**src/rtl/weight_bit_serializer.sv**
```systemverilog
`timescale 1ns/1ps
// weight_bit_serializer
//   Feeder for the bit-serial neuron multiplier. Buffers {neuron, weight}
//   operand pairs in a small FIFO and streams each sign-magnitude weight one
//   bit per clock: magnitude MSB..LSB first, then the sign bit last. The
//   neuron word is held on neuron_out for the whole word window.
//
// Ports
//   clk           system clock, rising edge
//   reset         asynchronous, active-high reset
//   weight_in     weight word (sign-magnitude Q5.10)
//   neuron_in     neuron word paired with weight_in
//   in_valid      pair presented
//   in_ready      FIFO can accept a pair (combinational from registered count)
//   weight_bit    serial weight bit to the multiplier
//   mult_enable   multiplier enable, high DATA_WIDTH cycles per word
//   neuron_out    neuron word held for the active word
//   product_valid one-cycle pulse when the multiplier output holds the product
//   busy          serializer shifting or FIFO non-empty
//   fifo_count    occupied FIFO entries
//   dbg_state     current FSM state (0 = IDLE, 1 = SHIFT)
//
// Handshake: a pair transfers on a rising clk edge where in_valid && in_ready.
// in_valid may be raised or dropped at any time; the data must be stable
// while in_valid is high and in_ready is low. A full FIFO refuses the push
// even if a pop happens on the same edge.
module weight_bit_serializer #(
  parameter int DATA_WIDTH = 16,
  parameter int FIFO_DEPTH = 2,
  localparam int CNT_W = $clog2(FIFO_DEPTH) + 1
) (
  input  logic                  clk,
  input  logic                  reset,
  input  logic [DATA_WIDTH-1:0] weight_in,
  input  logic [DATA_WIDTH-1:0] neuron_in,
  input  logic                  in_valid,
  output logic                  in_ready,
  output logic                  weight_bit,
  output logic                  mult_enable,
  output logic [DATA_WIDTH-1:0] neuron_out,
  output logic                  product_valid,
  output logic                  busy,
  output logic [CNT_W-1:0]      fifo_count,
  output logic [0:0]            dbg_state
);

  localparam int PTR_W = (FIFO_DEPTH > 1) ? $clog2(FIFO_DEPTH) : 1;
  localparam int BC_W  = $clog2(DATA_WIDTH);
  localparam logic [BC_W-1:0] BIT_LAST = BC_W'(DATA_WIDTH - 1);

  localparam logic [0:0] IDLE  = 1'b0;
  localparam logic [0:0] SHIFT = 1'b1;

  logic [DATA_WIDTH-1:0] weight_mem [FIFO_DEPTH];
  logic [DATA_WIDTH-1:0] neuron_mem [FIFO_DEPTH];
  logic [PTR_W-1:0]      wr_ptr;
  logic [PTR_W-1:0]      rd_ptr;
  logic [CNT_W-1:0]      count_next;

  logic [0:0]            state;
  logic [0:0]            state_next;
  logic [BC_W-1:0]       bit_cnt;
  // Bits still to be sent for the current word, next bit in the MSB.
  logic [DATA_WIDTH-2:0] shreg;

  logic push;
  logic pop;
  logic fifo_nonempty;
  logic word_end;
  logic [DATA_WIDTH-1:0] pop_weight;
  logic [DATA_WIDTH-1:0] pop_neuron;

  function automatic logic [PTR_W-1:0] ptr_inc(input logic [PTR_W-1:0] p);
    return (p == PTR_W'(FIFO_DEPTH - 1)) ? '0 : p + 1'b1;
  endfunction

  assign in_ready      = (fifo_count != CNT_W'(FIFO_DEPTH));
  assign push          = in_valid && in_ready;
  assign fifo_nonempty = (fifo_count != '0);
  assign word_end      = (state == SHIFT) && (bit_cnt == BIT_LAST);
  // Popping on the last bit of a word keeps mult_enable contiguous.
  assign pop           = fifo_nonempty && ((state == IDLE) || word_end);
  assign pop_weight    = weight_mem[rd_ptr];
  assign pop_neuron    = neuron_mem[rd_ptr];
  assign dbg_state     = state;

  always_comb begin
    count_next = fifo_count;
    case ({push, pop})
      2'b10:   count_next = fifo_count + 1'b1;
      2'b01:   count_next = fifo_count - 1'b1;
      default: count_next = fifo_count;
    endcase
  end

  always_comb begin
    state_next = state;
    if (pop)           state_next = SHIFT;
    else if (word_end) state_next = IDLE;
  end

  // Storage needs no reset: entries are only read when counted as occupied.
  always_ff @(posedge clk) begin
    if (push) begin
      weight_mem[wr_ptr] <= weight_in;
      neuron_mem[wr_ptr] <= neuron_in;
    end
  end

  always_ff @(posedge clk or posedge reset) begin
    if (reset) begin
      wr_ptr     <= '0;
      rd_ptr     <= '0;
      fifo_count <= '0;
    end else begin
      if (push) wr_ptr <= ptr_inc(wr_ptr);
      if (pop)  rd_ptr <= ptr_inc(rd_ptr);
      fifo_count <= count_next;
    end
  end

  always_ff @(posedge clk or posedge reset) begin
    if (reset) begin
      state         <= IDLE;
      bit_cnt       <= '0;
      shreg         <= '0;
      weight_bit    <= 1'b0;
      mult_enable   <= 1'b0;
      neuron_out    <= '0;
      product_valid <= 1'b0;
      busy          <= 1'b0;
    end else begin
      state <= state_next;
      // The multiplier captures the sign bit on the edge that ends the word,
      // so its product is valid during the following cycle.
      product_valid <= word_end;
      busy          <= (state_next == SHIFT) || (count_next != '0);
      if (pop) begin
        // Magnitude MSB goes out first; the remaining magnitude bits are
        // followed by the sign bit.
        weight_bit  <= pop_weight[DATA_WIDTH-2];
        shreg       <= {pop_weight[DATA_WIDTH-3:0], pop_weight[DATA_WIDTH-1]};
        neuron_out  <= pop_neuron;
        bit_cnt     <= '0;
        mult_enable <= 1'b1;
      end else if (word_end) begin
        weight_bit  <= 1'b0;
        mult_enable <= 1'b0;
        bit_cnt     <= '0;
      end else if (state == SHIFT) begin
        weight_bit  <= shreg[DATA_WIDTH-2];
        shreg       <= {shreg[DATA_WIDTH-3:0], 1'b0};
        bit_cnt     <= bit_cnt + 1'b1;
      end
    end
  end

endmodule

```
**config.mk**
```make
export PLATFORM = ihp-sg13g2
export DESIGN_NAME = weight_bit_serializer
export DESIGN_NICKNAME = d
export VERILOG_FILES = /design/src/rtl/weight_bit_serializer.sv
export SDC_FILE = /design/constraint.sdc
export NUM_CORES = 1
export LEC_CHECK = 0
export BUFFER_PORTS_ARGS = -buffer_cell sg13g2_buf_4
export CAP_MARGIN = 10
export CELL_PAD_IN_SITES_DETAIL_PLACEMENT = 0
export CELL_PAD_IN_SITES_GLOBAL_PLACEMENT = 2
export CORE_UTILIZATION = 39
export CTS_CLUSTER_SIZE = 6
export DETAILED_ROUTE_END_ITERATION = 10
export PLACE_DENSITY_LB_ADDON = 0.1
export SYNTH_ARGS = -nofsm -noshare
export SYNTH_HDL_FRONTEND = slang
export SYNTH_SLANG_ARGS = --single-unit
```
**constraint.sdc**
```tcl
create_clock -name clk -period 1 [get_ports clk]
set_input_delay 0.1 -clock clk [delete_from_list [all_inputs] [get_ports clk]]
set_output_delay 0.1 -clock clk [all_outputs]
set_load 0.005 [all_outputs]
```
==> metrics, run 1 <==
status=complete, but fails checks; violated checks=max-fanout violations; 1st-iter DRT viols=51; drt wl/cell=25.6 um; Clock transition at path regs=0.03 ns; Worst Max-Slew Pin Slew=0.210 ns; worst slack at placement=-0.0386 ns; critical path cell sequence=nand4_1 > buf_1 > a21oi_2 > buf_8 > mux2_1; Die Span X=184 um; crit end category=flip-flop; n_taps=0; final hold slack=0.0193 ns; first-pass GRT wire length=about 22,000 um; GP Congestion=0.470; count of final setup violators=0; Syn Inst Count=323; core region area=21,900 sq um; Die Ht=184 um; Netlist cell types=29; sequential power share=51.6%; Pre-Repair DR Iteration Count=4; CTS H-Tree Depth=4; TritonCTS clock tree=built; total power=18.2 mW; Num CTS Buffers=17; net load switching power=3.58 mW; Clk pwr share=approximately 20%; total wire length=around 14,000 um; setup TNS=0 ns; leakage power=743 nW; total gr overflow=0; Clock Latency Late Sink=0.30 ns; Slowest cell on crit path=dfrbpq_2; Avg Inst Size Synth=26.9 sq um; Critical Path RT=between 1 and 1.5 ns; max-fanout violation count=1; ant diodes=0; clk buf depth=2; FMAX=1040 MHz; final instance area=11,700 sq um; Final Max Slew Viols=0; register area share after synthesis=60.9%; WP data arrival=1.14 ns; worst rel slew slack=between 90 and 100%; P per Cell Area=1560 nW/um^2; Port Buffers=58; RSZ-0062 raised after global routing=yes; mapped cell area=8690 sq um; area leader, netlist=dfrbpq_1; Crit Path Max Fanout=8; # nets final=567; clock skew=0.00244 ns; Die ar.=33,900 sq um; crit path buf inv count=2; post-synth top area share=60.9%; worst hold path class=input port to flip-flop; Pint=14.6 mW; DRC viols=0; Placement Cell Area=10,200 sq um; kind of cell adding the most delay to the critical path=buffers and inverters; switch share=19.7%; vias=2,836; initial core utilization=39.6%; synthesis-to-finish area growth=34.1%; #FFs+latches synth=roughly 110; GRT Resource Usage Total=between 5 and 6%; Top FF cell, synth=dfrbpq_1; count leader, synth=mux2_1; post-detail-place hpwl=10,200 um; Final WS setup=0.0408 ns; period utilization=a little over nine tenths; ranking of synthesized cells by area=dfrbpq_1, mux2_1, buf_8, buf_4, nand3_1; max-cap violations=0; CP Class=flip-flop to flip-flop; final core utilization=a little over half; DR vias/cell=5.31; Root Driver=buf_8; CP startpoint kind=flip-flop; # IOs=59; initial antenna violation count=0; crit-path max cell delay=0.18 ns; Placed Cells=473; largest net degree at the start of global routing=17; synth cell count leaders=mux2_1, dfrbpq_1, buf_8; share of post-route cells with drive strength above 1=22.5%; vias in the first global route=3,297; Non-Filler Instances=534; CTS sink cnt=108; shortest period the worst path allows=0.959 ns; Rows=39; Post-DRT Antenna Nets=0; final hold viol count=0; combinational share of power=28.5%; Worst VDD drop=about 0.014 V; YS warnings=1
## power groups by stage
stage / logic, mW / registers (mW) / clock network [mW]
finish: 5.20 / 9.40 / 3.63
global route: 5.65 / 9.62 / 3.86
CTS: 5.16 / 9.45 / 3.71
detailed placement: 5.01 / 9.48 / 0
global placement: 4.96 / 9.45 / 0
floorplan: 3.69 / 9.21 / 0
## area by class of cell
| cell class | instances | area, sq um |
|---|---|---|
| tie cells | 64 | 464 |
| fillers | 1162 | 10300 |
| repair buffers | 146 | 2060 |
| flip-flops and latches | 108 | 5300 |
| clock inverters | 4 | 21.8 |
| clock buffers | 17 | 749 |
| multi-input cells | 189 | 3020 |
| inverters | 6 | 36.3 |
## cell families (layout without fill, tap and decap cells)
family / count (synthesis) / count (layout) / synth area share (%)
muxes: 138 / 138 / 28.8
DFF: 108 / 108 / 60.9
and+or+nand+nor: 34 / 34 / 3.66
buffers and inverters: 25 / 173 / 4.32
AOI/OAI and AO/OA: 16 / 16 / 2.05
other: 1 / 64 / 0.0835
xor gates and xnor gates: 1 / 1 / 0.167
## flip-flops by register name, indices dropped and copies added (netlist names)
signal,flops
bit_cnt,4
busy,1
dbg_state,1
fifo_count,2
mult_enable,1
neuron_mem,32
neuron_out,16
product_valid,1
rd_ptr,1
shreg,15
weight_bit,1
weight_mem,32
wr_ptr,1
## routing by layer
metal	GRT usage (%)	share of wire [%]	routed length (um)
Metal5	0	0	0
Metal2	12.6	50	6890
Metal3	10.3	49	6750
Metal4	0	0.30	41
## worst reg2reg max path: stages (launching register included)
cell and delay, ns:
dfrbpq_2 0.18, nand4_1 0.13, buf_1 0.11, a21oi_2 0.13, buf_8 0.13, mux2_1 0.17
## what timing repair did
| item | CTS | global route |
|---|---|---|
| hold buffers | 32 | 0 |
| setup endpoints to repair | 30 | 64 |
| setup buffers | 1 | 7 |
| resized for setup | 7 | 10 |
| pin swaps | 1 | 1 |
| hold endpoints to repair | 64 | 0 |
## cells in the final DEF, fill, tap and decap left out
master | synthesis | layout
mux2_1 | 138 | 138
dfrbpq_1 | 108 | 102
tiehi | 1 | 64
buf_4 | 5 | 61
dlygate4sd3_1 | 0 | 32
buf_1 | 2 | 24
buf_8 | 10 | 16
buf_16 | 0 | 16
buf_2 | 2 | 14
inv_1 | 5 | 8
nand2_1 | 6 | 6
nand3_1 | 6 | 6
o21ai_1 | 6 | 6
dfrbpq_2 | 0 | 6
nor2_1 | 4 | 4
and2_1 | 3 | 3
nand2b_1 | 3 | 3
a221oi_1 | 3 | 3
nand3b_1 | 3 | 3
nand4_1 | 2 | 2
a22oi_1 | 2 | 2
inv_2 | 1 | 2
nor2b_1 | 2 | 2
a21oi_1 | 2 | 2
a21o_1 | 2 | 2
a21oi_2 | 1 | 1
nand2_2 | 1 | 1
or2_2 | 0 | 1
nor3_1 | 1 | 1
xor2_1 | 1 | 1
nor2b_2 | 1 | 1
nor3_2 | 1 | 1
## path summary, 6_finish.rpt
check | start | to | slack [ns] | cells past startpoint
worst max-delay path | bit_cnt[3] | neuron_out[5] | 0.04 | 5
worst min-delay path | in_valid | fifo_count[0] | 0.02 | 3
worst max register to register | bit_cnt[3] | neuron_out[5] | 0.04 | 5
worst min register to register | mult_enable | mult_enable | 0.31 | 2
max in group asynchronous | reset | neuron_out[14] | 0.54 | 4
min in group asynchronous | reset | dbg_state | 0.05 | 2
(Power assumes the default switching activity.)
==> run 2: changes to the inputs <==
Settings changed: MAX_ROUTING_LAYER from default to Metal4.
==> run 2 against run 1 <==
  * Cell count is 0.19% lower
  * Largest power group unchanged
  * Design area hardly changed
  * Sequential share of layout area hardly changed
  * Clock skew is 0.00057 ns higher
  * Non-clock buffer count is 1 lower
  * Setup slack worse by 0.0053 ns
  * Global-route usage is 2.2 points higher
  * The run still ends with max-fanout violations unresolved
  * Clock power hardly changed
  * Sequential cell count stayed put
  * Worst hold slack hardly changed
==> metrics, run 2 (synthesized netlist as in run 1, its figures left out) <==
status=complete, but fails checks; violated checks=max-fanout violations; clk buf depth=2; max-cap violations=0; Slowest cell on crit path=dfrbpq_2; Die Ht=184 um; HP Start=in_valid; FF-to-FF setup slack=between 0.03 and 0.04 ns; Clock transition at path regs=0.03 ns; total wire length=13,700 um; max-fanout violation count=1; vias=2,865; Rows=39; worst hold path class=input port to flip-flop; period utilization=96.5%; DRC viols=0; CP Class=flip-flop to flip-flop; CTS sink cnt=108; count of final setup violators=0; final core utilization=53.1%; setup TNS=0 ns; reg-to-reg startpoint=bit_cnt[2]; worst hold path cell count=3; Worst Max-Slew Pin Slew=0.211 ns; Port Buffers=just under 60; Final WS setup=0.0355 ns; CTS H-Tree Depth=4; largest net degree at the start of global routing=17; n_taps=0; final hold viol count=0; post-detail-place hpwl=between 10,000 and 15,000 um; ant diodes=0; Pre-Repair DR Iteration Count=4; Die Span X=184 um; critical path cell sequence=nand4_1 > buf_1 > a21oi_2 > buf_8 > mux2_1; drt wl/cell=25.7 um; leakage power=between 700 and 800 nW; routed wl Metal4=22 um; FMAX=1040 MHz; DR vias/cell=5.38; top flop regs=neuron_mem: 32 flops, weight_mem: 32 flops, neuron_out: 16 flops; crit end category=flip-flop; # nets final=566; commonest cells after routing, fill and taps aside=mux2_1, dfrbpq_1, tiehi, buf_4, dlygate4sd3_1; Crit Path Max Fanout=8; Hold Crit Endpoint=fifo_count[0]; CP startpoint kind=flip-flop; Worst VDD drop=between 0.01 and 0.015 V; initial antenna violation count=0; final instance area=11,600 sq um; # IOs=59; worst slack at placement=-0.0386 ns; crit-path max cell delay=0.19 ns; Post-DRT Antenna Nets=0; vias in the first global route=3,323; clock skew=0.00302 ns; total gr overflow=0; final hold slack=0.0190 ns; GRT Resource Usage Total=just under 8%; synthesis-to-finish area growth=34.0%; worst setup path start=bit_cnt[2]; top routing layer in use=Metal4; Clock Latency Late Sink=0.30 ns; share of post-route cells with drive strength above 1=22.3%; P per Cell Area=1570 nW/um^2; Final Max Slew Viols=0; core region area=21,900 sq um; Critical Path RT=1.18 ns; Metal2 wire length=between 6000 and 7000 um; first-pass GRT wire length=21,700 um; total power=18.2 mW; R2R Path End=neuron_out[5]; worst rel slew slack=91.6%; R2R cell count=5; RSZ-0062 raised after global routing=yes; commonest non-fill, non-tap cell in the layout=mux2_1; shortest period the worst path allows=0.965 ns; Die ar.=33,900 sq um; TritonCTS clock tree=built; 1st-iter DRT viols=64; Placed Cells=473; Num CTS Buffers=17; Root Driver=buf_8; initial core utilization=39.6%; WP data arrival=1.14 ns; Metal3 WL=approximately 7000 um; Non-Filler Instances=around 530; GP Congestion=0.580; Placement Cell Area=a little over 10,000 sq um
-- run 2: cell types whose count changed in the layout (fill, tap and decap cells not counted) --
cell	change
dfrbpq_2	-1
buf_1	-1
dfrbpq_1	+1
-- run 2: report_power, final --
part | switching [mW] | internal, mW | total, mW
Sequential | 0.727 | 8.68 | 9.41
Combinational | 1.64 | 3.55 | 5.19
Clock | 1.22 | 2.41 | 3.63
-- run 2: area by class of cell --
cell class / count / area, sq um
fill: 1164 / 10300
sequential: 108 / 5300
tie: 64 / 464
timing repair buffer: 145 / 2060
inverter: 6 / 36.3
clock inverter: 4 / 21.8
multi-input combinational: 189 / 3020
clock buffer: 17 / 749
-- run 2: worst max-delay path by stage --
stage / end / slack [ns]
after floorplan: weight_mem[0][14] / 0.02
after global placement: weight_bit / -0.03
after detailed placement: weight_bit / -0.04
after CTS: in_ready / 0.002
after global routing: neuron_out[5] / -0.04
final: neuron_out[5] / 0.04
-- run 2: layer usage --
layer / GRT usage (%) / up-vias
Metal1: - / 1596
Metal2: 12.6 / 1261
Metal3: 10.4 / 8
Metal4: 0 / 0
Metal5: - / -
-- run 2: worst max-delay path: cells and delay by family (launching register included) --
kind	cells	cell delay (ns)
muxes	1	0.16
and+or+nand+nor	1	0.13
buffers and inverters	2	0.24
AOI/OAI and AO/OA	1	0.13
DFF	1	0.19
-- run 2: what timing repair did --
| item | 4_1_cts | 5_1_grt |
|---|---|---|
| pin swaps | 1 | 2 |
| hold endpoints to repair | 64 | 0 |
| setup endpoints to repair | 30 | 64 |
| resized for setup | 7 | 9 |
| setup buffers | 1 | 6 |
| hold buffers | 32 | 0 |
==> run 3: changes to the inputs <==
Settings changed: CORE_UTILIZATION 39 to 43.
Clock period 1 ns to 0.97 ns, I/O delays scaled along.
==> run 3 against run 2 <==
  * The flow finishes with violations (max-fanout violations, negative setup slack)
  * Non-clock buffer count increased by 6
  * Clock power grew 7.7%
  * Critical endpoint is now neuron_out[9]
  * Critical path type unchanged
  * Worst hold slack better by 0.0091 ns
==> metrics, run 3 (synthesized netlist as in run 1, its figures left out) <==
crit-path max cell delay=approximately 0.19 ns; worst slack at placement=-0.0363 ns; TritonCTS clock tree=built; share of post-route cells with drive strength above 1=21.3%; Die ar.=about 31,000 sq um; Num CTS Buffers=17; setup TNS=-0.000824 ns; Worst Max-Slew Pin Slew=0.238 ns; reg-to-reg startpoint=bit_cnt[3]; Pre-Repair DR Iteration Count=4; worst rel slew slack=between 90% and 100%; clk buf depth=2; Metal3 WL=6280 um; final instance area=11,900 sq um; commonest cells after routing, fill and taps aside=mux2_1, dfrbpq_1, buf_4, tiehi, buf_1; Metal2 wire length=~7300 um; routed wl Metal4=27 um; initial core utilization=a little over two fifths; # nets final=about 570; WP data arrival=approximately 1.2 ns; DRC viols=0; Placement Cell Area=between 10,000 and 15,000 sq um; Rows=37; Root Driver=buf_8; synthesis-to-finish area growth=37.3%; RSZ-0062 raised after global routing=yes; GRT Resource Usage Total=under 10%; vias=2,857; Die Span X=about 180 um; GP Congestion=between 0.5 and 0.6; commonest non-fill, non-tap cell in the layout=mux2_1; DR vias/cell=just over 5; status=complete, but fails checks; CP Class=flip-flop to flip-flop; shortest period the worst path allows=about 0.97 ns; Clock Latency Late Sink=around 0.3 ns; violated checks=max-fanout violations, negative setup slack; Critical Path RT=1.15 ns; # IOs=59; Clock transition at path regs=0.03 ns; Pint=15.4 mW; Clk pwr share=20.3%; leakage power=599 nW; total gr overflow=0; HP Start=in_valid; Crit Path Max Fanout=7; sequential power share=about half; first-pass GRT wire length=roughly 22,000 um; core region area=between 15,000 and 20,000 sq um; period utilization=100%; clock skew=0.00803 ns; CTS H-Tree Depth=4; Worst VDD drop=0.0235 V; initial antenna violation count=0; Port Buffers=58; Final Max Slew Viols=0; post-detail-place hpwl=10,100 um; max-fanout violation count=1; worst setup path start=bit_cnt[3]; vias in the first global route=3,363; max-cap violations=0; combinational share of power=29.3%; switch share=19.8%; FMAX=1030 MHz; count of final setup violators=1; ant diodes=0; n_taps=0; final hold viol count=0; Final WS setup=-0.000824 ns; Slowest cell on crit path=dfrbpq_2; CTS sink cnt=108; net load switching power=3.80 mW; total wire length=roughly 14,000 um; drt wl/cell=approximately 25 um; Die Ht=177 um; top flop regs=neuron_mem: 32 flops, weight_mem: 32 flops, neuron_out: 16 flops; worst hold path class=input port to flip-flop; CP startpoint kind=flip-flop; P per Cell Area=roughly 1600 nW/um^2; 1st-iter DRT viols=107; crit path buf inv count=2; largest net degree at the start of global routing=17; critical path cell sequence=nand4_1 > buf_1 > a21oi_2 > buf_4 > mux2_1; crit end category=flip-flop; kind of cell adding the most delay to the critical path=buffers and inverters; Post-DRT Antenna Nets=0
[run 3: area by class of cell]
type,count,area (sq um)
Timing Repair Buffer,151,2260
Multi-Input combinational cell,189,3010
Clock buffer,28,829
Clock inverter,4,21.8
Inverter,6,38.1
Sequential cell,108,5300
Fill cell,970,7880
Tie cell,64,464
[run 3: routing by layer]
metal,vias up,part of all wire [%],track usage (%)
Metal2,1231,54,14.2
Metal4,0,0.20,0
Metal5,-,0,-
Metal3,6,46,10.6
Metal1,1620,-,-
[run 3: timing repair]
| action | 4_1_cts | 5_1_grt |
|---|---|---|
| hold endpoints to repair | 63 | 0 |
| setup endpoints to repair | 30 | 62 |
| pin swaps | 2 | 2 |
| setup buffers | 3 | 13 |
| resized for setup | 4 | 15 |
| hold buffers | 32 | 0 |
[run 3: metrics by stage]
stage	power, mW	instances	hold WS (ns)	utilization [%]
finish	19.2	550	0.0281	60.2
detailed placement	15.1	470	0.295	51.8
floorplan	13.3	386	0.219	-
CTS	19.2	537	0.0209	58.9
global placement	15.0	470	0.295	51.8
global route	20.2	550	0.0232	60.2
[run 3: power groups by stage]
| stage | clock [mW] | sequential (mW) | combinational, mW |
|---|---|---|---|
| after detailed placement | 0 | 9.76 | 5.30 |
| after global placement | 0 | 9.73 | 5.25 |
| after floorplan | 0 | 9.50 | 3.80 |
| after CTS | 4.01 | 9.72 | 5.45 |
| after global routing | 4.18 | 9.87 | 6.12 |
| final | 3.91 | 9.67 | 5.64 |
[run 3: tightest hold or removal path, delay by kind of cell]
| family | cells | cell delay, ns |
|---|---|---|
| and+or+nand+nor | 2 | 0.11 |
| buffers and inverters | 1 | 0.07 |
[run 3: path summary, 6_finish.rpt]
path	end	slack, ns	depth (start not counted)
worst max-delay path	neuron_out[9]	-0.0008	5
worst min-delay path	fifo_count[0]	0.03	3
worst max register to register	neuron_out[9]	-0.0008	5
worst min register to register	mult_enable	0.30	2
max in group asynchronous	busy	0.58	3
min in group asynchronous	bit_cnt[1]	0.07	2
